`config.mk`:
```
export PLATFORM = ihp-sg13g2
export DESIGN_NAME = cafeteria_input_decoder_flat
export DESIGN_NICKNAME = d
export VERILOG_FILES = /design/src/rtl/aoc25_5_pkg.sv /design/src/rtl/cafeteria_input_decoder_if.sv /design/src/rtl/decimal_accumulator.sv /design/src/rtl/cafeteria_input_decoder.sv /design/src/flat_wrapper.sv
export SDC_FILE = /design/constraint.sdc
export NUM_CORES = 1
export LEC_CHECK = 0
export BUFFER_PORTS_ARGS = -buffer_cell sg13g2_buf_2
export CAP_MARGIN = 10
export CORE_MARGIN = 24
export CORE_UTILIZATION = 62
export DETAILED_ROUTE_END_ITERATION = 10
export GPL_TIMING_DRIVEN = 0
export PLACE_DENSITY = 0.91
export REMOVE_ABC_BUFFERS = 1
export SLEW_MARGIN = 40
export SYNTH_ARGS = -nofsm -noshare
export SYNTH_HDL_FRONTEND = slang
export SYNTH_SLANG_ARGS = --single-unit
```
`constraint.sdc`:
```
create_clock -name tck -period 7.2 [get_ports tck]
set_input_delay 0.72 -clock tck [delete_from_list [all_inputs] [get_ports tck]]
set_output_delay 0.72 -clock tck [all_outputs]
set_load 0.01 [all_outputs]
```
`src/rtl/aoc25_5_pkg.sv`:
```
// ---------------------------------------------------------------------------
// aoc25_5_pkg
//   Definitions shared by the day-5 cafeteria input decoder and the
//   range-match/count stage downstream of it.
//
//   Contents:
//     DEFAULT_VALUE_WIDTH / DEFAULT_COUNT_WIDTH
//         Default widths for decoded values and record counters.
//     parser_state_t
//         The parser states RANGE_LO, RANGE_HI, IDS and DONE.
//     CHAR_LF, CHAR_CR, CHAR_DASH, CHAR_ZERO, CHAR_NINE
//         The ASCII codes that the parser reacts to.
//     range_t
//         One inclusive range {lo, hi}. It is used by the match stage.
//     is_digit()
//         Returns true for the ASCII characters '0' to '9'.
// ---------------------------------------------------------------------------
package aoc25_5_pkg;

  localparam int DEFAULT_VALUE_WIDTH = 64;
  localparam int DEFAULT_COUNT_WIDTH = 16;

  typedef enum logic [1:0] {
    RANGE_LO = 2'd0,
    RANGE_HI = 2'd1,
    IDS      = 2'd2,
    DONE     = 2'd3
  } parser_state_t;

  localparam logic [7:0] CHAR_LF   = 8'h0A;
  localparam logic [7:0] CHAR_CR   = 8'h0D;
  localparam logic [7:0] CHAR_DASH = 8'h2D;
  localparam logic [7:0] CHAR_ZERO = 8'h30;
  localparam logic [7:0] CHAR_NINE = 8'h39;

  typedef struct packed {
    logic [DEFAULT_VALUE_WIDTH-1:0] lo;
    logic [DEFAULT_VALUE_WIDTH-1:0] hi;
  } range_t;

  function automatic logic is_digit(input logic [7:0] c);
    return (c >= CHAR_ZERO) && (c <= CHAR_NINE);
  endfunction

endpackage

```
`src/rtl/cafeteria_input_decoder_if.sv`:
```
// ---------------------------------------------------------------------------
// cafeteria_input_decoder_if
//   Groups the signals between the byte source, the decoder and the
//   record consumer.
//
//   Byte stream (source -> decoder):
//     byte_valid, byte_data[7:0], end_of_input
//   Records (decoder -> consumer):
//     range_valid, range_lo, range_hi  : one completed inclusive range
//     id_valid, id_value               : one completed ingredient ID
//   Status (decoder -> consumer):
//     ranges_done, done, range_count, id_count, error
//
//   Modports:
//     slave  : the decoder side. It takes bytes in and drives records out.
//     master : the environment side. It drives bytes and observes records.
// ---------------------------------------------------------------------------
interface cafeteria_input_decoder_if
  import aoc25_5_pkg::*;
#(
  parameter int VALUE_WIDTH = DEFAULT_VALUE_WIDTH,
  parameter int COUNT_WIDTH = DEFAULT_COUNT_WIDTH
);

  logic                   byte_valid;
  logic [7:0]             byte_data;
  logic                   end_of_input;

  logic                   range_valid;
  logic [VALUE_WIDTH-1:0] range_lo;
  logic [VALUE_WIDTH-1:0] range_hi;
  logic                   id_valid;
  logic [VALUE_WIDTH-1:0] id_value;

  logic                   ranges_done;
  logic                   done;
  logic [COUNT_WIDTH-1:0] range_count;
  logic [COUNT_WIDTH-1:0] id_count;
  logic                   error;

  modport slave (
    input  byte_valid, byte_data, end_of_input,
    output range_valid, range_lo, range_hi, id_valid, id_value,
    output ranges_done, done, range_count, id_count, error
  );

  modport master (
    output byte_valid, byte_data, end_of_input,
    input  range_valid, range_lo, range_hi, id_valid, id_value,
    input  ranges_done, done, range_count, id_count, error
  );

endinterface

```
`src/rtl/decimal_accumulator.sv`:
```
// ---------------------------------------------------------------------------
// decimal_accumulator
//   Builds a decimal value one digit at a time: acc = acc*10 + digit.
//   The result saturates to all-ones when it overflows.
//
//   Ports:
//     tck         in   clock
//     reset       in   synchronous, active-high reset
//     digit_valid in   apply 'digit' this cycle
//     digit       in   value of the digit, 0 to 9
//     clear       in   set the register to zero at the end of this cycle;
//                      this takes priority over the digit update
//     acc         out  current registered value
//     acc_step    out  value after this cycle's digit is applied, before
//                      clear. The parser reads it when a record ends in the
//                      same cycle as the last digit.
//     overflow    out  this cycle's digit pushed the value past VALUE_WIDTH
// ---------------------------------------------------------------------------
module decimal_accumulator
  import aoc25_5_pkg::*;
#(
  parameter int VALUE_WIDTH = DEFAULT_VALUE_WIDTH
) (
  input  logic                   tck,
  input  logic                   reset,
  input  logic                   digit_valid,
  input  logic [3:0]             digit,
  input  logic                   clear,
  output logic [VALUE_WIDTH-1:0] acc,
  output logic [VALUE_WIDTH-1:0] acc_step,
  output logic                   overflow
);

  logic [VALUE_WIDTH-1:0] acc_reg;
  logic [VALUE_WIDTH-1:0] acc_next;
  logic [VALUE_WIDTH+3:0] wide;

  // x*10 is computed as x*8 + x*2. Four extra bits are enough to hold
  // (2^W - 1)*10 + 9, so every overflow shows up in the top nibble.
  // A saturated all-ones value overflows again on any further digit, so it
  // stays at all-ones.
  always_comb begin
    wide     = ({4'b0000, acc_reg} << 3) + ({4'b0000, acc_reg} << 1)
             + {{VALUE_WIDTH{1'b0}}, digit};
    overflow = 1'b0;
    acc_step = acc_reg;
    if (digit_valid) begin
      if (|wide[VALUE_WIDTH+3:VALUE_WIDTH]) begin
        overflow = 1'b1;
        acc_step = '1;
      end else begin
        acc_step = wide[VALUE_WIDTH-1:0];
      end
    end
    acc_next = clear ? '0 : acc_step;
  end

  always_ff @(posedge tck) begin
    if (reset) begin
      acc_reg <= '0;
    end else begin
      acc_reg <= acc_next;
    end
  end

  assign acc = acc_reg;

endmodule

```
`src/rtl/cafeteria_input_decoder.sv`:
```
// ---------------------------------------------------------------------------
// cafeteria_input_decoder
//   Parses the day-5 puzzle text. The input is a list of "lo-hi" ranges,
//   a blank line, and then one ingredient ID per line. The block emits one
//   range record or ID record per completed line.
//
//   Ports:
//     tck    in   design clock (JTAG TCK domain)
//     reset  in   synchronous, active-high reset
//     bus    slave modport of cafeteria_input_decoder_if:
//              byte_valid/byte_data/end_of_input      byte stream in
//              range_valid/range_lo/range_hi          range record out
//              id_valid/id_value                      ID record out
//              ranges_done, done                      progress levels
//              range_count, id_count                  saturating counters
//              error                                  sticky error flag
//
//   Every record strobe is registered, so it appears one cycle after the
//   byte (or end_of_input) that completes the record. A byte is accepted on
//   every cycle.
// ---------------------------------------------------------------------------
module cafeteria_input_decoder
  import aoc25_5_pkg::*;
#(
  parameter int VALUE_WIDTH = DEFAULT_VALUE_WIDTH,
  parameter int COUNT_WIDTH = DEFAULT_COUNT_WIDTH
) (
  input logic                      tck,
  input logic                      reset,
  cafeteria_input_decoder_if.slave bus
);

  // State and output registers.
  parser_state_t          state_reg, state_next;
  logic [VALUE_WIDTH-1:0] lo_reg, lo_next;
  logic                   line_has_digit_reg, line_has_digit_next;
  logic                   eoi_pending_reg, eoi_pending_next;

  logic                   range_valid_reg;
  logic [VALUE_WIDTH-1:0] range_lo_reg;
  logic [VALUE_WIDTH-1:0] range_hi_reg;
  logic                   id_valid_reg;
  logic [VALUE_WIDTH-1:0] id_value_reg;
  logic                   ranges_done_reg;
  logic                   done_reg;
  logic [COUNT_WIDTH-1:0] range_count_reg;
  logic [COUNT_WIDTH-1:0] id_count_reg;
  logic                   error_reg;

  // Combinational controls.
  logic                   byte_act;
  logic                   acc_digit;
  logic                   acc_clear;
  logic                   emit_range;
  logic                   emit_id;
  logic                   err_set;
  logic                   rdone_set;
  logic                   done_set;

  logic [VALUE_WIDTH-1:0] acc;
  logic [VALUE_WIDTH-1:0] acc_step;
  logic                   acc_overflow;

  // One accumulator is shared by the lower bound, the upper bound and the
  // IDs. Only one number is ever being built at a time.
  decimal_accumulator #(
    .VALUE_WIDTH (VALUE_WIDTH)
  ) u_acc (
    .tck         (tck),
    .reset       (reset),
    .digit_valid (acc_digit),
    .digit       (bus.byte_data[3:0]),
    .clear       (acc_clear),
    .acc         (acc),
    .acc_step    (acc_step),
    .overflow    (acc_overflow)
  );

  // Next-state logic. The byte is handled first. After that, an
  // end_of_input strobe in the same cycle flushes whatever record the byte
  // left open. Because the flush looks at the post-byte state, a final '\n'
  // that arrives together with end_of_input does not produce a second
  // record.
  always_comb begin
    state_next          = state_reg;
    lo_next             = lo_reg;
    line_has_digit_next = line_has_digit_reg;
    eoi_pending_next    = eoi_pending_reg;
    acc_digit           = 1'b0;
    acc_clear           = 1'b0;
    emit_range          = 1'b0;
    emit_id             = 1'b0;
    err_set             = 1'b0;
    rdone_set           = 1'b0;
    done_set            = 1'b0;

    // Bytes that arrive after end_of_input are ignored.
    byte_act = bus.byte_valid && (state_reg != DONE) && !eoi_pending_reg;

    if (byte_act && (bus.byte_data != CHAR_CR)) begin
      if (is_digit(bus.byte_data)) begin
        acc_digit           = 1'b1;
        line_has_digit_next = 1'b1;
      end else begin
        case (state_reg)
          RANGE_LO: begin
            if (bus.byte_data == CHAR_DASH) begin
              if (line_has_digit_reg) begin
                lo_next             = acc;
                acc_clear           = 1'b1;
                line_has_digit_next = 1'b0;
                state_next          = RANGE_HI;
              end else begin
                err_set = 1'b1;
              end
            end else if (bus.byte_data == CHAR_LF) begin
              if (line_has_digit_reg) begin
                // The line has a number but no '-', so it is dropped.
                err_set             = 1'b1;
                acc_clear           = 1'b1;
                line_has_digit_next = 1'b0;
              end else begin
                rdone_set  = 1'b1;
                state_next = IDS;
              end
            end else begin
              err_set = 1'b1;
            end
          end
          RANGE_HI: begin
            if (bus.byte_data == CHAR_LF) begin
              emit_range          = 1'b1;
              acc_clear           = 1'b1;
              line_has_digit_next = 1'b0;
              state_next          = RANGE_LO;
            end else begin
              err_set = 1'b1;
            end
          end
          IDS: begin
            if (bus.byte_data == CHAR_LF) begin
              // A blank line among the IDs is harmless and produces nothing.
              emit_id             = line_has_digit_reg;
              acc_clear           = 1'b1;
              line_has_digit_next = 1'b0;
            end else begin
              err_set = 1'b1;
            end
          end
          default: begin
          end
        endcase
      end
    end

    if (bus.end_of_input && (state_reg != DONE) && !eoi_pending_reg) begin
      eoi_pending_next = 1'b1;
      if (state_next == RANGE_HI) begin
        emit_range          = 1'b1;
        acc_clear           = 1'b1;
        line_has_digit_next = 1'b0;
      end else if ((state_next == IDS) && line_has_digit_next) begin
        emit_id             = 1'b1;
        acc_clear           = 1'b1;
        line_has_digit_next = 1'b0;
      end
    end

    // DONE is entered on the cycle after end_of_input.
    if (eoi_pending_reg) begin
      eoi_pending_next = 1'b0;
      state_next       = DONE;
      done_set         = 1'b1;
    end
  end

  always_ff @(posedge tck) begin
    if (reset) begin
      state_reg          <= RANGE_LO;
      lo_reg             <= '0;
      line_has_digit_reg <= 1'b0;
      eoi_pending_reg    <= 1'b0;
      range_valid_reg    <= 1'b0;
      range_lo_reg       <= '0;
      range_hi_reg       <= '0;
      id_valid_reg       <= 1'b0;
      id_value_reg       <= '0;
      ranges_done_reg    <= 1'b0;
      done_reg           <= 1'b0;
      range_count_reg    <= '0;
      id_count_reg       <= '0;
      error_reg          <= 1'b0;
    end else begin
      state_reg          <= state_next;
      lo_reg             <= lo_next;
      line_has_digit_reg <= line_has_digit_next;
      eoi_pending_reg    <= eoi_pending_next;
      range_valid_reg    <= emit_range;
      id_valid_reg       <= emit_id;
      ranges_done_reg    <= ranges_done_reg | rdone_set;
      done_reg           <= done_reg | done_set;
      error_reg          <= error_reg | err_set | acc_overflow;

      // The closing value is taken from acc_step so that a digit arriving
      // together with end_of_input is included in the flushed record.
      // lo_next covers a '-' that arrives in the same cycle as the flush.
      if (emit_range) begin
        range_lo_reg <= lo_next;
        range_hi_reg <= acc_step;
        if (range_count_reg != '1) begin
          range_count_reg <= range_count_reg + 1'b1;
        end
      end
      if (emit_id) begin
        id_value_reg <= acc_step;
        if (id_count_reg != '1) begin
          id_count_reg <= id_count_reg + 1'b1;
        end
      end
    end
  end

  assign bus.range_valid = range_valid_reg;
  assign bus.range_lo    = range_lo_reg;
  assign bus.range_hi    = range_hi_reg;
  assign bus.id_valid    = id_valid_reg;
  assign bus.id_value    = id_value_reg;
  assign bus.ranges_done = ranges_done_reg;
  assign bus.done        = done_reg;
  assign bus.range_count = range_count_reg;
  assign bus.id_count    = id_count_reg;
  assign bus.error       = error_reg;

endmodule

```
`src/flat_wrapper.sv`:
```
// flat-port wrapper written by rule: the top's interface ports become plain ports
module cafeteria_input_decoder_flat import aoc25_5_pkg::*;
#(
  parameter int VALUE_WIDTH = DEFAULT_VALUE_WIDTH,
  parameter int COUNT_WIDTH = DEFAULT_COUNT_WIDTH
)
  (tck, reset, bus_byte_valid, bus_byte_data, bus_end_of_input, bus_range_valid, bus_range_lo, bus_range_hi, bus_id_valid, bus_id_value, bus_ranges_done, bus_done, bus_range_count, bus_id_count, bus_error);
  cafeteria_input_decoder_if #(.VALUE_WIDTH(VALUE_WIDTH), .COUNT_WIDTH(COUNT_WIDTH)) bus_i ();
  input logic tck;
  input logic reset;
  input wire logic [$bits(bus_i.byte_valid)-1:0] bus_byte_valid;
  input wire logic [$bits(bus_i.byte_data)-1:0] bus_byte_data;
  input wire logic [$bits(bus_i.end_of_input)-1:0] bus_end_of_input;
  output wire logic [$bits(bus_i.range_valid)-1:0] bus_range_valid;
  output wire logic [$bits(bus_i.range_lo)-1:0] bus_range_lo;
  output wire logic [$bits(bus_i.range_hi)-1:0] bus_range_hi;
  output wire logic [$bits(bus_i.id_valid)-1:0] bus_id_valid;
  output wire logic [$bits(bus_i.id_value)-1:0] bus_id_value;
  output wire logic [$bits(bus_i.ranges_done)-1:0] bus_ranges_done;
  output wire logic [$bits(bus_i.done)-1:0] bus_done;
  output wire logic [$bits(bus_i.range_count)-1:0] bus_range_count;
  output wire logic [$bits(bus_i.id_count)-1:0] bus_id_count;
  output wire logic [$bits(bus_i.error)-1:0] bus_error;
  assign bus_i.byte_valid = bus_byte_valid;
  assign bus_i.byte_data = bus_byte_data;
  assign bus_i.end_of_input = bus_end_of_input;
  assign bus_range_valid = bus_i.range_valid;
  assign bus_range_lo = bus_i.range_lo;
  assign bus_range_hi = bus_i.range_hi;
  assign bus_id_valid = bus_i.id_valid;
  assign bus_id_value = bus_i.id_value;
  assign bus_ranges_done = bus_i.ranges_done;
  assign bus_done = bus_i.done;
  assign bus_range_count = bus_i.range_count;
  assign bus_id_count = bus_i.id_count;
  assign bus_error = bus_i.error;
  cafeteria_input_decoder #(.VALUE_WIDTH(VALUE_WIDTH), .COUNT_WIDTH(COUNT_WIDTH)) u_core (.tck(tck), .reset(reset), .bus(bus_i));
endmodule
```
Yosys cells after proc, flatten, opt, wreduce, memory -nomap -nowiden
Index checks and enable logic that the tools add are counted.
{"block": "totals", "reg_bits": 361, "inputBits": 12, "output_inout_bits": 229}
{"block": "classes", "add_sub_neg": 4, "magnitude_cmp": 2, "eq_ne": 10, "n_mux": 64, "bitwise_logic": 4, "reduce_logical": 15}
{"op": "two-way mux 64 bit", "count": 7}
{"op": "adder 67 x 65 -> 68 bit", "count": 1}
{"op": "adder 68 x 4 -> 68 bit", "count": 1}
{"op": "two-way mux 1 bit", "count": 45}
{"op": "adder 16 x 1 -> 16 bit, second input constant", "count": 2}
{"op": "inequality test 16 bit, second input constant", "count": 2}
{"op": "two-way mux 2 bit", "count": 8}
{"op": "== test 8 x 4 -> 1 bit, second input constant", "count": 1}
{"op": "== test 8 x 6 -> 1 bit, second input constant", "count": 1}
{"op": ">= comparator 8 x 6 -> 1 bit, second input constant", "count": 1}
{"op": "less-or-equal comparator 8 x 6 -> 1 bit, second input constant", "count": 1}
{"op": "inequality test 8 x 4 -> 1 bit, second input constant", "count": 1}
{"op": "logical AND 1 bit", "count": 7}
{"op": "case mux 1 bit (2 select lines)", "count": 3}
{"op": "OR reduction 2 bit", "count": 3}
{"op": "== test 2 x 1 -> 1 bit, second input constant", "count": 2}
{"op": "== test 2 bit, second input constant", "count": 2}
{"op": "bitwise OR 1 bit", "count": 4}
{"op": "case mux 2 bit (2 select lines)", "count": 1}
{"op": "AND reduction 2 bit", "count": 2}
{"op": "OR reduction 4 bit", "count": 1}
{"op": "logical NOT 2 bit", "count": 1}
{"op": "inequality test 2 bit, second input constant", "count": 1}
{"op": "logical NOT 1 bit", "count": 1}

Depth between registers and ports, before layout
Gate-level depths: netlist of the first run.
{"block": "logic_depth", "depth_word": 12, "depth_mapped": 19, "mapped_depth_nobuf": 12}

Modules after synthesis
Synthesis of the first run repeated with hierarchy kept, for this count alone.
{"block": "hier_totals", "hier_cells": 3429, "hier_area_um2": 48009.3}
{"mod": "cafeteria_input_decoder", "instances": 1, "cells_each": 1328, "area_per_inst_um2": 24345.6, "seq_area_each_um2": 14549.7}
{"mod": "decimal_accumulator", "instances": 1, "cells_each": 2101, "area_per_inst_um2": 23663.7, "seq_area_each_um2": 3135.3}

Worst setup path after synthesis of the first run
OpenSTA, ideal clock, no wires.
{"block": "synth_timing", "path_kind": "input port to flip-flop", "from": "in bus_byte_data[3]", "to": "reg u_core.id_value_reg[22] (netlist: u_core.bus.id_value[22])", "arrival_time_ps": 2612, "path_slack_ps": 4460, "path_stages": 17, "path_buffers": 5, "cell_sequence": "buf_8 -> xor2_1 -> nor4_2 -> a21o_1 -> buf_4 -> nand4_1 -> a221oi_1 -> buf_2 -> nand2b_2 -> a21oi_1 -> buf_4 -> nor4_2 -> or4_1 -> nand4_1 -> buf_8 -> a221oi_1 -> o21ai_1"}
{"block": "synth_between", "elab_chain_cells": 11, "elab_cells_between_ends": 34, "cone_classes": "1 x add/sub; 2 x order compare; 5 x eq/ne; 22 x mux; 4 x reduce/logical"}
{"element": "start: declaration", "line": "flat_wrapper.sv:12", "source": "input wire logic [$bits(bus_i.byte_data)-1:0] bus_byte_data;"}
{"element": "parallel branches: the longest is 11 deep, another holds adder 68 x 4 -> 68 bit"}
{"element": "end signal: assignment", "line": "cafeteria_input_decoder.sv:215", "source": "id_value_reg <= acc_step;"}
{"element": "end: declaration", "line": "cafeteria_input_decoder.sv:43", "source": "logic [VALUE_WIDTH-1:0] id_value_reg;"}
Parallel ways; which one is timed is not known.
A chain may end at the register's enable or synchronous reset.

Final worst setup path of the first run
{"block": "layout_timing", "from": "reg u_core.u_acc.acc_reg[18] (netlist: u_core.u_acc.acc[18])", "to": "reg u_core.id_value_reg[1] (netlist: u_core.bus.id_value[1])"}
{"block": "layout_between", "elab_chain_cells": 5}
{"element": "start: declaration", "line": "decimal_accumulator.sv:34", "source": "logic [VALUE_WIDTH-1:0] acc_reg;"}
{"element": "start signal: assignment", "line": "decimal_accumulator.sv:62", "source": "acc_reg <= acc_next;"}
{"element": "adder 67 x 65 -> 68 bit", "line": "decimal_accumulator.sv:43", "source": "wide = ({4'b0000, acc_reg} << 3) + ({4'b0000, acc_reg} << 1)"}
{"element": "adder 68 x 4 -> 68 bit", "line": "decimal_accumulator.sv:44", "source": "+ {{VALUE_WIDTH{1'b0}}, digit};"}
{"element": "OR reduction 4 bit", "line": "decimal_accumulator.sv:48", "source": "if (|wide[VALUE_WIDTH+3:VALUE_WIDTH]) begin"}
{"element": "two-way mux 64 bit", "line": "decimal_accumulator.sv:48"}
{"element": "two-way mux 64 bit", "line": "decimal_accumulator.sv:47", "source": "if (digit_valid) begin"}
No other way between the ends.

==> results of run 1 <==
## worst paths after layout
path	start	slack, ns	depth (start not counted)	end
worst max-delay path	u_core.u_acc.acc[18]	2.73	18	u_core.bus.id_value[1]
worst min-delay path	u_core.bus.range_hi[11]	0.29	2	u_core.bus.range_hi[11]
worst max register to register	u_core.u_acc.acc[18]	2.73	18	u_core.bus.id_value[1]
worst min register to register	u_core.bus.range_hi[11]	0.29	2	u_core.bus.range_hi[11]
## per-layer routing
metal	routed length [um]	GRT usage, %	up-vias
Metal4	10400	1.40	40
Metal5	241	0.0128	-
Metal2	54600	33.5	11800
Metal3	49200	20.9	1499
Metal1	-	-	12800
## synthesized netlist by cell type (47+ instances only)
master and n:
sg13g2_nand3b_1 145, sg13g2_nand3_1 73, sg13g2_a21o_1 54, sg13g2_a221oi_1 47, sg13g2_nor2_2 60, sg13g2_nor3_1 177, sg13g2_o21ai_1 366, sg13g2_and2_1 56
sg13g2_a21oi_1 166, sg13g2_nand2_1 298, sg13g2_buf_4 60, sg13g2_nand2b_1 91, sg13g2_inv_1 79, sg13g2_nor2_1 428, sg13g2_or3_1 54, sg13g2_dfrbpq_1 361
sg13g2_xor2_1 68, sg13g2_xnor2_1 123, sg13g2_buf_2 104, sg13g2_mux2_1 76, sg13g2_buf_1 182, sg13g2_nor2b_1 104
## through the flow
stage	setup TNS (ns)	hold slack, ns	cell area, um^2
after floorplan	0	0.286	46600
after global placement	-499.62	0.277	48800
after detailed placement	0	0.287	51800
after CTS	0	0.295	54500
after global routing	0	0.310	54500
final	0	0.295	54500
## worst max-delay path, delay by kind of cell (launching register included)
kind / cells / cell delay [ns]
AOI/OAI and AO/OA: 7 / 1.81
xor gates and xnor gates: 1 / 0.19
buffers and inverters: 7 / 1.40
DFF: 1 / 0.17
and+or+nand+nor: 3 / 0.77
## power by group through the flow
stage          Combinational, uW  Clock [uW]  Sequential, uW
2_1_floorplan                115           0            2790
3_3_place_gp                 211           0            2790
3_5_place_dp                 215           0            2780
4_1_cts                      218        1790            2760
5_1_grt                      247        1860            2760
6_report                     225        1790            2760
## area by class of cell
class,instances,area (um^2)
Sequential cell,361,17700
Timing Repair Buffer,663,5250
Clock inverter,1,5.44
Multi-Input combinational cell,2593,25800
Clock buffer,58,2630
Inverter,81,445
Fill cell,3594,22300
Tie cell,361,2620
## kinds of logic (layout without fill, tap and decap cells)
logic type,after synthesis,after routing
muxes,76,76
AOI/OAI and AO/OA,682,682
and+or+nand+nor,1644,1644
other,1,361
DFF,361,361
buffers and inverters,465,803
xor gates and xnor gates,191,191
==> impl_metrics.yaml, run 1 <==
clock_tree:
  cts.sinks: 361
  cts-root-to-sink-buffers: 3
  clkSlewWorstSetupHoldPaths_ns: 0.02
  tritoncts.num_buffers: 55
  ctsResizeCount: 0
  clk_latency_ns: 0.29
  tritoncts: "done"
  htree_num_levels: 3
  cts_post_setup_buffers_inserted: 0
  clk_root_buffer_cell: "sg13g2_buf_16"
  hold_buffers: 0
flow_run:
  maxCapViolations: 0
sta:
  rsz0062_at_grt: "false"
  finalHoldViolCount: 0
  fin_worst_skew_ns: 0.0141
  report.final.slew_viol_count: 0
  period_share_pct: 62.1
  setup_viol: 0
  timing.final.crit_period_ns: 4.47
  fmaxAchievable_mhz: 224
  number_of_max_fanout_violations_in_the_final_report: 0
  final.setup.worst_slack_ns: 2.73
  slew-limit-headroom_pct: 69.9
  timing_worst_slew_pin_value_ns: 0.755
hold_path:
  hold_path_class: "flip-flop to flip-flop"
detailed_routing:
  drt_wl_total_um: 114000
  first_pass_iters: 6
  remaining_drc_errors: 0
  routedWlPerCell_um: 27.8
  first_iter_violations: 2286
  num_vias: 26200
  drtAntennaViolNets: 0
  viasPerCell: 6.36
floorplan:
  top_level_ports: 241
  die_w_um: 327
  initial_utilization_pct: 62.8
  die_area_um2: 107000
  tapcell.inserted: 0
  chipHeight_um: 327
  std_cell_rows: 73
  core_area_um2: 76800
synthesis:
  synth_warnings: 1
  synth-seq-area-share_pct: 36.7
  synth_mux_area_share_pct: 2.86
  ys_seq_elements: 361
  synth_top_area_share_pct: 36.7
  postSynthCellCount: 3420
  synth.area.top_cells: "sg13g2_dfrbpq_1, sg13g2_o21ai_1, sg13g2_nor2_1"
  dominant_combinational_cell_family_by_area_after_synthesis: "simple AND/OR/NAND/NOR gates"
  synth_xor_xnor_area_share_pct: 5.75
  synth.lib_cells_used.distinct: 40
  mean_area_per_synthesized_cell_um2: 14.1
  simple_logic_cell_fraction_of_the_synthesized_area_pct: 31.0
  syn-cell-area_um2: 48200
  ys_dominant_reg_cell: "sg13g2_dfrbpq_1"
  synth_area_leader_cell: "sg13g2_dfrbpq_1"
  compound_gate_portion_of_the_synthesized_area_pct: 14.0
placed_design:
  dpl.hpwl_um: 88900
  place_ws_ns: 2.54
  port_buffers: 240
  place.gp.congestion: 0.516
  dp_cells: 4059
global_routing:
  grt_start_max_net_pins: 9
  grt_util_all_layers_pct: 13.6
  grt_antenna_before_repair: 0
  first_global_vias: 25100
  grt_first_pass_wirelength_um: 175000
  global_route.overflow_total: 0
pwr:
  switching_share_pct: 16.3
  power_density_nw_per_um2: 87.6
  combinationalPowerShare_pct: 4.7
  pwr-share-clk_pct: 37.5
  power_report.internal_total_uw: 3990
  worst_ir_drop_vdd_mv: 2.27
  total_power_uw: 4770
  switchingPower_uw: 778
  total_leakage_power_uw: 1.70
  share_seq_of_total_power_pct: 57.8
layout:
  proportion_of_layout_cells_with_a_drive_suffix_above_1_pct: 10.0
  finalCoreUtilization_pct: 70.9
  layoutNonFillerInstCount: 4118
  insertedDiodeCount: 0
  num-nets-final: 4128
  layout_common_cells: "sg13g2_nor2_1, sg13g2_buf_1, sg13g2_o21ai_1"
  flow.area_growth_from_synthesis_pct: 13.0
  most_common_cell_after_layout_fill_and_taps_aside: "sg13g2_nor2_1"
setup_path:
  critical_path.startpoint_type: "flip-flop"
  critPathArrivalTime_ns: 4.62
  crit_path_most_repeated_cell: "sg13g2_buf_1"
  cp.required_ns: 7.35
  max_stage_delay_on_crit_path_ns: 0.63
  critPathSlowestCell: "sg13g2_a221oi_1"
  crit_path_end_kind: "flip-flop"
  setup.worst_path.class: "flip-flop to flip-flop"
  critical_path.cell_chain: "buf_1 > buf_1 > buf_1 > xor2_1 > a221oi_1 > a221oi_1 > or3_1 > o21ai_1 > nor4_1 > a221oi_1 > inv_2 > a221oi_1 > nand4_1 > buf_1 > buf_1 > buf_1 > a21oi_2 > o21ai_1"
  path_max_fanout: 8
run_status:
  outcome: "complete, no violations"
Note: power is estimated with default switching activity, not from simulation.
==> inputs of run 2 (changes only) <==
CORE_UTILIZATION = 56   (was 62)
PLACE_DENSITY = 0.87   (was 0.91)
clock period = 4 ns   (was 7.2 ns; I/O delays follow)
==> run 2 against run 1 <==
Compared with the run above: critical path depth rose by 2; setup slack got worse by 2.4 ns; core utilization fell by 5.9 points; clock-buffer cell count did not move; sequential power rose by 80%; die area rose by 9.1%; clock power rose by 79%; largest cell class unchanged; highest routed layer unchanged.
==> impl_metrics.yaml, run 2 (synthesis results as in run 1) <==
global_routing:
  grt_antenna_before_repair: 0
  global_route.overflow_total: 0
  grt_util_all_layers_pct: 12.6
  grt_start_max_net_pins: 9
  grt_first_pass_wirelength_um: 176000
  first_global_vias: 25000
sta:
  fin_worst_skew_ns: 0.0107
  rsz0062_at_grt: "false"
  totalNegativeSetupSlack_ns: 0
  report.final.slew_viol_count: 0
  period_share_pct: 92.1
  setup_viol: 0
  timing.final.crit_period_ns: 3.68
  slew-limit-headroom_pct: 78.9
  number_of_max_fanout_violations_in_the_final_report: 0
  finalHoldViolCount: 0
  timing_worst_slew_pin_value_ns: 0.528
  fmaxAchievable_mhz: 271
  final.setup.worst_slack_ns: 0.316
layout:
  proportion_of_layout_cells_with_a_drive_suffix_above_1_pct: 10.3
  design_area_um2: 54800
  num-nets-final: 4159
  layoutNonFillerInstCount: 4149
  final.fill_count: 4315
  layout_common_cells: "sg13g2_buf_1, sg13g2_nor2_1, sg13g2_o21ai_1"
  most_common_cell_after_layout_fill_and_taps_aside: "sg13g2_buf_1"
  flow.area_growth_from_synthesis_pct: 13.6
  insertedDiodeCount: 0
setup_path:
  critical_path.cell_chain: "buf_1 > buf_1 > buf_1 > nand2b_1 > a21o_2 > nand3_1 > a221oi_1 > a221oi_1 > buf_2 > nand2b_2 > a21oi_2 > and4_1 > or4_1 > nand4_1 > buf_4 > buf_2 > buf_1 > buf_2 > a21oi_2 > o21ai_1"
  critPathArrivalTime_ns: 3.83
  path_delay_family: "buffers and inverters"
  cp.required_ns: 4.15
  critical_path.startpoint_type: "flip-flop"
  critPathSlowestCell: "sg13g2_a221oi_1"
  timing.critical_path.buf_inv: 8
  crit_path_end_kind: "flip-flop"
  setup.worst_path.class: "flip-flop to flip-flop"
  crit_path_most_repeated_cell: "sg13g2_buf_1"
  path_max_fanout: 8
  max_stage_delay_on_crit_path_ns: 0.33
detailed_routing:
  drtAntennaViolNets: 0
  first_pass_iters: 5
  remaining_drc_errors: 0
  drt_wl_total_um: 115000
  routedWlPerCell_um: 27.8
  num_vias: 25800
  viasPerCell: 6.23
  first_iter_violations: 2267
clock_tree:
  clkSlewWorstSetupHoldPaths_ns: 0.03
  cts.sinks: 361
  tritoncts: "done"
  htree_num_levels: 3
  clk_latency_ns: 0.29
  tritoncts.num_buffers: 55
  cts-root-to-sink-buffers: 3
  clk_root_buffer_cell: "sg13g2_buf_16"
placed_design:
  port_buffers: 240
  place_ws_ns: -0.396
  dpl.hpwl_um: 90900
  placedInstanceArea_um2: 51900
  place.gp.congestion: 0.515
  dp_cells: 4070
floorplan:
  tapcell.inserted: 0
  std_cell_rows: 76
  chipHeight_um: 341
  initial_utilization_pct: 57.2
  core_area_um2: 84300
  die_area_um2: 117000
  top_level_ports: 241
  die_w_um: 341
pwr:
  power_density_nw_per_um2: 157
  worst_ir_drop_vdd_mv: 2.86
  total_leakage_power_uw: 2.12
  total_power_uw: 8570
hold_path:
  hold_path_class: "flip-flop to flip-flop"
run_status:
  outcome: "complete, no violations"
flow_run:
  maxCapViolations: 0
-- run 2: changes by cell type in the layout (fill, tap and decap cells not counted), sizes merged --
cell	previous run	this run
buf	721	752
-- run 2: metal layers --
metal   share of wire, %  wire length [um]  GRT usage (%)
Metal5              0.21               242         0.0702
Metal4               6.5              7440          0.645
Metal3                44             50200           19.6
Metal2                50             57300           31.1
-- run 2: worst reg2reg max path, stage by stage (launching register included) --
cell             delay [ns]
sg13g2_dfrbpq_1        0.18
sg13g2_buf_1           0.19
sg13g2_buf_1           0.22
sg13g2_buf_1           0.18
sg13g2_nand2b_1        0.10
sg13g2_a21o_2          0.11
sg13g2_nand3_1         0.10
sg13g2_a221oi_1        0.33
sg13g2_a221oi_1        0.17
sg13g2_buf_2           0.12
sg13g2_nand2b_2        0.16
sg13g2_a21oi_2         0.26
sg13g2_and4_1          0.22
sg13g2_or4_1           0.10
sg13g2_nand4_1         0.14
sg13g2_buf_4           0.13
sg13g2_buf_2           0.14
sg13g2_buf_1           0.20
sg13g2_buf_2           0.20
sg13g2_a21oi_2         0.17
sg13g2_o21ai_1         0.14
-- run 2: timing repair --
item	in CTS	in global routing
hold buffers	0	0
endpoints found under the hold margin	0	0
pin swaps	4	4
cloned	0	0
setup endpoints to repair	99	103
resized for setup	2	7
setup buffers	10	11
-- run 2: cell type report --
cell class                 instances  area [um^2]  share of cell area [%]
clock inverter                     1         5.44                 0.00994
inverter                          81          445                   0.812
sequential                       361        17700                    32.3
tie                              361         2620                    4.78
timing repair buffer             694         5530                    10.1
clock buffer                      58         2630                    4.80
multi-input combinational       2593        25900                    47.2
-- run 2: path summary, 6_finish.rpt --
path / start / to / slack, ns / cells after the start
setup / recovery: u_core.u_acc.acc[4] / u_core.bus.id_value[1] / 0.32 / 20
hold / removal: u_core.bus.range_hi[22] / u_core.bus.range_hi[22] / 0.29 / 2
setup reg to reg: u_core.u_acc.acc[4] / u_core.bus.id_value[1] / 0.32 / 20
hold reg to reg: u_core.bus.range_hi[22] / u_core.bus.range_hi[22] / 0.29 / 2
-- run 2: metrics by stage --
stage	hold WS, ns	util (%)
2_1_floorplan	0.286	-
3_3_place_gp	0.276	57.9
3_5_place_dp	0.287	61.6
4_1_cts	0.277	64.9
5_1_grt	0.302	65.0
6_report	0.293	65.0
-- run 2: where the power goes --
| group | switching (uW) | total [uW] | internal [uW] |
|---|---|---|---|
| Clock | 1100 | 3210 | 2110 |
| Combinational | 272 | 404 | 132 |
| Sequential | 14.8 | 4960 | 4950 |
| Total | 1380 | 8570 | 7190 |
==> inputs of run 3 (changes only) <==
BUFFER_PORTS_ARGS = default   (was -buffer_cell sg13g2_buf_2)
CORE_UTILIZATION = 58   (was 56)
DONT_BUFFER_PORTS = 1   (was default)
PLACE_DENSITY = 0.86   (was 0.87)
==> run 3 against run 2 <==
Compared with the run above: setup slack got worse by 0.091 ns; global-route usage decreased by 0.22 points; cell count decreased by 7.7%; die area decreased by 3.0%; largest cell class unchanged.
==> impl_metrics.yaml, run 3 (synthesis results as in run 1) <==
setup_path:
  path_max_fanout: 8
  critPathSlowestCell: "sg13g2_nor4_1"
  cp.required_ns: 4.14
  max_stage_delay_on_crit_path_ns: 0.35
  setup.worst_path.class: "flip-flop to flip-flop"
  crit_path_end_kind: "flip-flop"
  critical_path.cell_chain: "buf_1 > buf_1 > buf_1 > nand2_2 > a221oi_1 > buf_2 > a21oi_1 > nor4_1 > a221oi_1 > o21ai_1 > a21oi_2 > and4_1 > or4_1 > nand4_1 > buf_1 > buf_1 > buf_1 > nor2_2 > o21ai_1"
  reg_to_reg_slack_setup_ns: 0.22
  critPathArrivalTime_ns: 3.92
  path_delay_family: "buffers and inverters"
  crit_path_most_repeated_cell: "sg13g2_buf_1"
  critical_path.startpoint_type: "flip-flop"
  timing.critical_path.buf_inv: 7
layout:
  layout_common_cells: "sg13g2_nor2_1, sg13g2_o21ai_1, sg13g2_dfrbpq_1, sg13g2_tiehi, sg13g2_buf_1"
  final.fill_count: 4129
  num-nets-final: 3838
  proportion_of_layout_cells_with_a_drive_suffix_above_1_pct: 4.99
  insertedDiodeCount: 0
  layoutNonFillerInstCount: 3828
  most_common_cell_after_layout_fill_and_taps_aside: "sg13g2_nor2_1"
  flow.area_growth_from_synthesis_pct: 7.85
sta:
  timing_worst_slew_pin_value_ns: 0.631
  timing.final.crit_period_ns: 3.78
  report.final.slew_viol_count: 0
  number_of_max_fanout_violations_in_the_final_report: 0
  final.setup.worst_slack_ns: 0.225
  setup_viol: 0
  rsz0062_at_grt: "false"
  slew-limit-headroom_pct: 74.8
  fin_worst_skew_ns: 0.00991
  fmaxAchievable_mhz: 265
  finalHoldViolCount: 0
  period_share_pct: 94.4
pwr:
  total_leakage_power_uw: 2.11
  worst_ir_drop_vdd_mv: 8.89
  power_density_nw_per_um2: 163
flow_run:
  maxCapViolations: 0
detailed_routing:
  routedWlPerCell_um: 28.5
  drt_wl_total_um: 109000
  first_iter_violations: 1651
  num_vias: 24600
  first_pass_iters: 7
  drtAntennaViolNets: 0
  wl_metal4_um: 6030
  viasPerCell: 6.42
  wl_metal2_um: 53400
  remaining_drc_errors: 0
  metal3RoutedLength_um: 49600
global_routing:
  grt_first_pass_wirelength_um: 167000
  global_route.overflow_total: 0
  grt_util_all_layers_pct: 12.3
  grt_start_max_net_pins: 374
  first_global_vias: 23700
  grt_antenna_before_repair: 0
clock_tree:
  cts.sinks: 361
  htree_num_levels: 3
  clkSlewWorstSetupHoldPaths_ns: 0.02
  clk_root_buffer_cell: "sg13g2_buf_16"
  clk_latency_ns: 0.29
  tritoncts: "done"
  tritoncts.num_buffers: 55
  hold_buffers: 0
  cts-root-to-sink-buffers: 3
placed_design:
  dpl.hpwl_um: 83900
  place_ws_ns: -0.249
  place.gp.congestion: 0.534
  dp_cells: 3752
  port_buffers: 0
floorplan:
  chipHeight_um: 336
  top_level_ports: 241
  std_cell_rows: 75
  die_area_um2: 113000
  initial_utilization_pct: 59.0
  tapcell.inserted: 0
  die_w_um: 336
  core_area_um2: 81600
run_status:
  outcome: "complete, no violations"
hold_path:
  hold_path_class: "input port to flip-flop"
-- run 3: cell types whose count changed in the layout (fill, tap and decap cells not counted) --
cell            before  now
sg13g2_a21oi_1     165  164
sg13g2_a21oi_2       6    7
sg13g2_buf_1       439  358
sg13g2_buf_2       250   15
sg13g2_buf_4         5    0
sg13g2_nor3_1      177  176
sg13g2_nor3_2       32   33
-- run 3: timing repair --
item                                    4_1_cts  5_1_grt
gates resized for setup                       2       12
setup buffers                                 6       11
pin swaps                                     3        3
endpoints found under the setup margin       93      120
-- run 3: per-stage QoR --
stage	utilization [%]	power [uW]	cell area [um^2]	TNS, ns	hold WS (ns)
after global placement	57.1	5310	46600	-1484.88	0.321
after CTS	63.5	8500	51900	0	0.214
after global routing	63.7	8680	52000	0	0.228
after floorplan	-	5230	46600	-491.33	0.286
final	63.7	8500	52000	0	0.209
after detailed placement	60.2	5320	49200	-2.63	0.332
-- run 3: path summary, 6_finish.rpt --
| check | start | to | cells after the start |
|---|---|---|---|
| max | u_core.u_acc.acc[21] | u_core.bus.range_hi[14] | 19 |
| min | reset | u_core.bus.range_count[4] | 1 |
| max reg2reg | u_core.u_acc.acc[21] | u_core.bus.range_hi[14] | 19 |
| min reg2reg | u_core.bus.id_value[38] | u_core.bus.id_value[38] | 2 |
-- run 3: metal layers --
metal   up-vias  GRT usage, %  part of all wire, %
Metal1    12200             -                    -
Metal2    11300          29.8                   49
Metal3     1031          20.1                   45
Metal4       19         0.260                  5.5
Metal5        -        0.0760                 0.22
-- run 3: cell type report --
cell class / instances / area, um^2 / area share, %
sequential: 361 / 17700 / 34.0
timing repair buffer: 373 / 2730 / 5.26
multi-input combinational: 2593 / 25900 / 49.8
tie: 361 / 2620 / 5.04
clock inverter: 1 / 5.44 / 0.0105
clock buffer: 58 / 2630 / 5.06
inverter: 81 / 445 / 0.855
-- run 3: power by group --
group | switching, uW | internal, uW
logic | 206 | 106
registers | 28.3 | 4950
clock network | 1100 | 2110
total | 1340 | 7160
-- run 3: worst register-to-register path, stage by stage, from the launching register on --
cell and delay (ns):
sg13g2_dfrbpq_1 0.20, sg13g2_buf_1 0.17, sg13g2_buf_1 0.20, sg13g2_buf_1 0.22, sg13g2_nand2_2 0.16, sg13g2_a221oi_1 0.17, sg13g2_buf_2 0.13, sg13g2_a21oi_1 0.07
sg13g2_nor4_1 0.35, sg13g2_a221oi_1 0.20, sg13g2_o21ai_1 0.15, sg13g2_a21oi_2 0.15, sg13g2_and4_1 0.16, sg13g2_or4_1 0.22, sg13g2_nand4_1 0.09, sg13g2_buf_1 0.23
sg13g2_buf_1 0.28, sg13g2_buf_1 0.24, sg13g2_nor2_2 0.11, sg13g2_o21ai_1 0.13
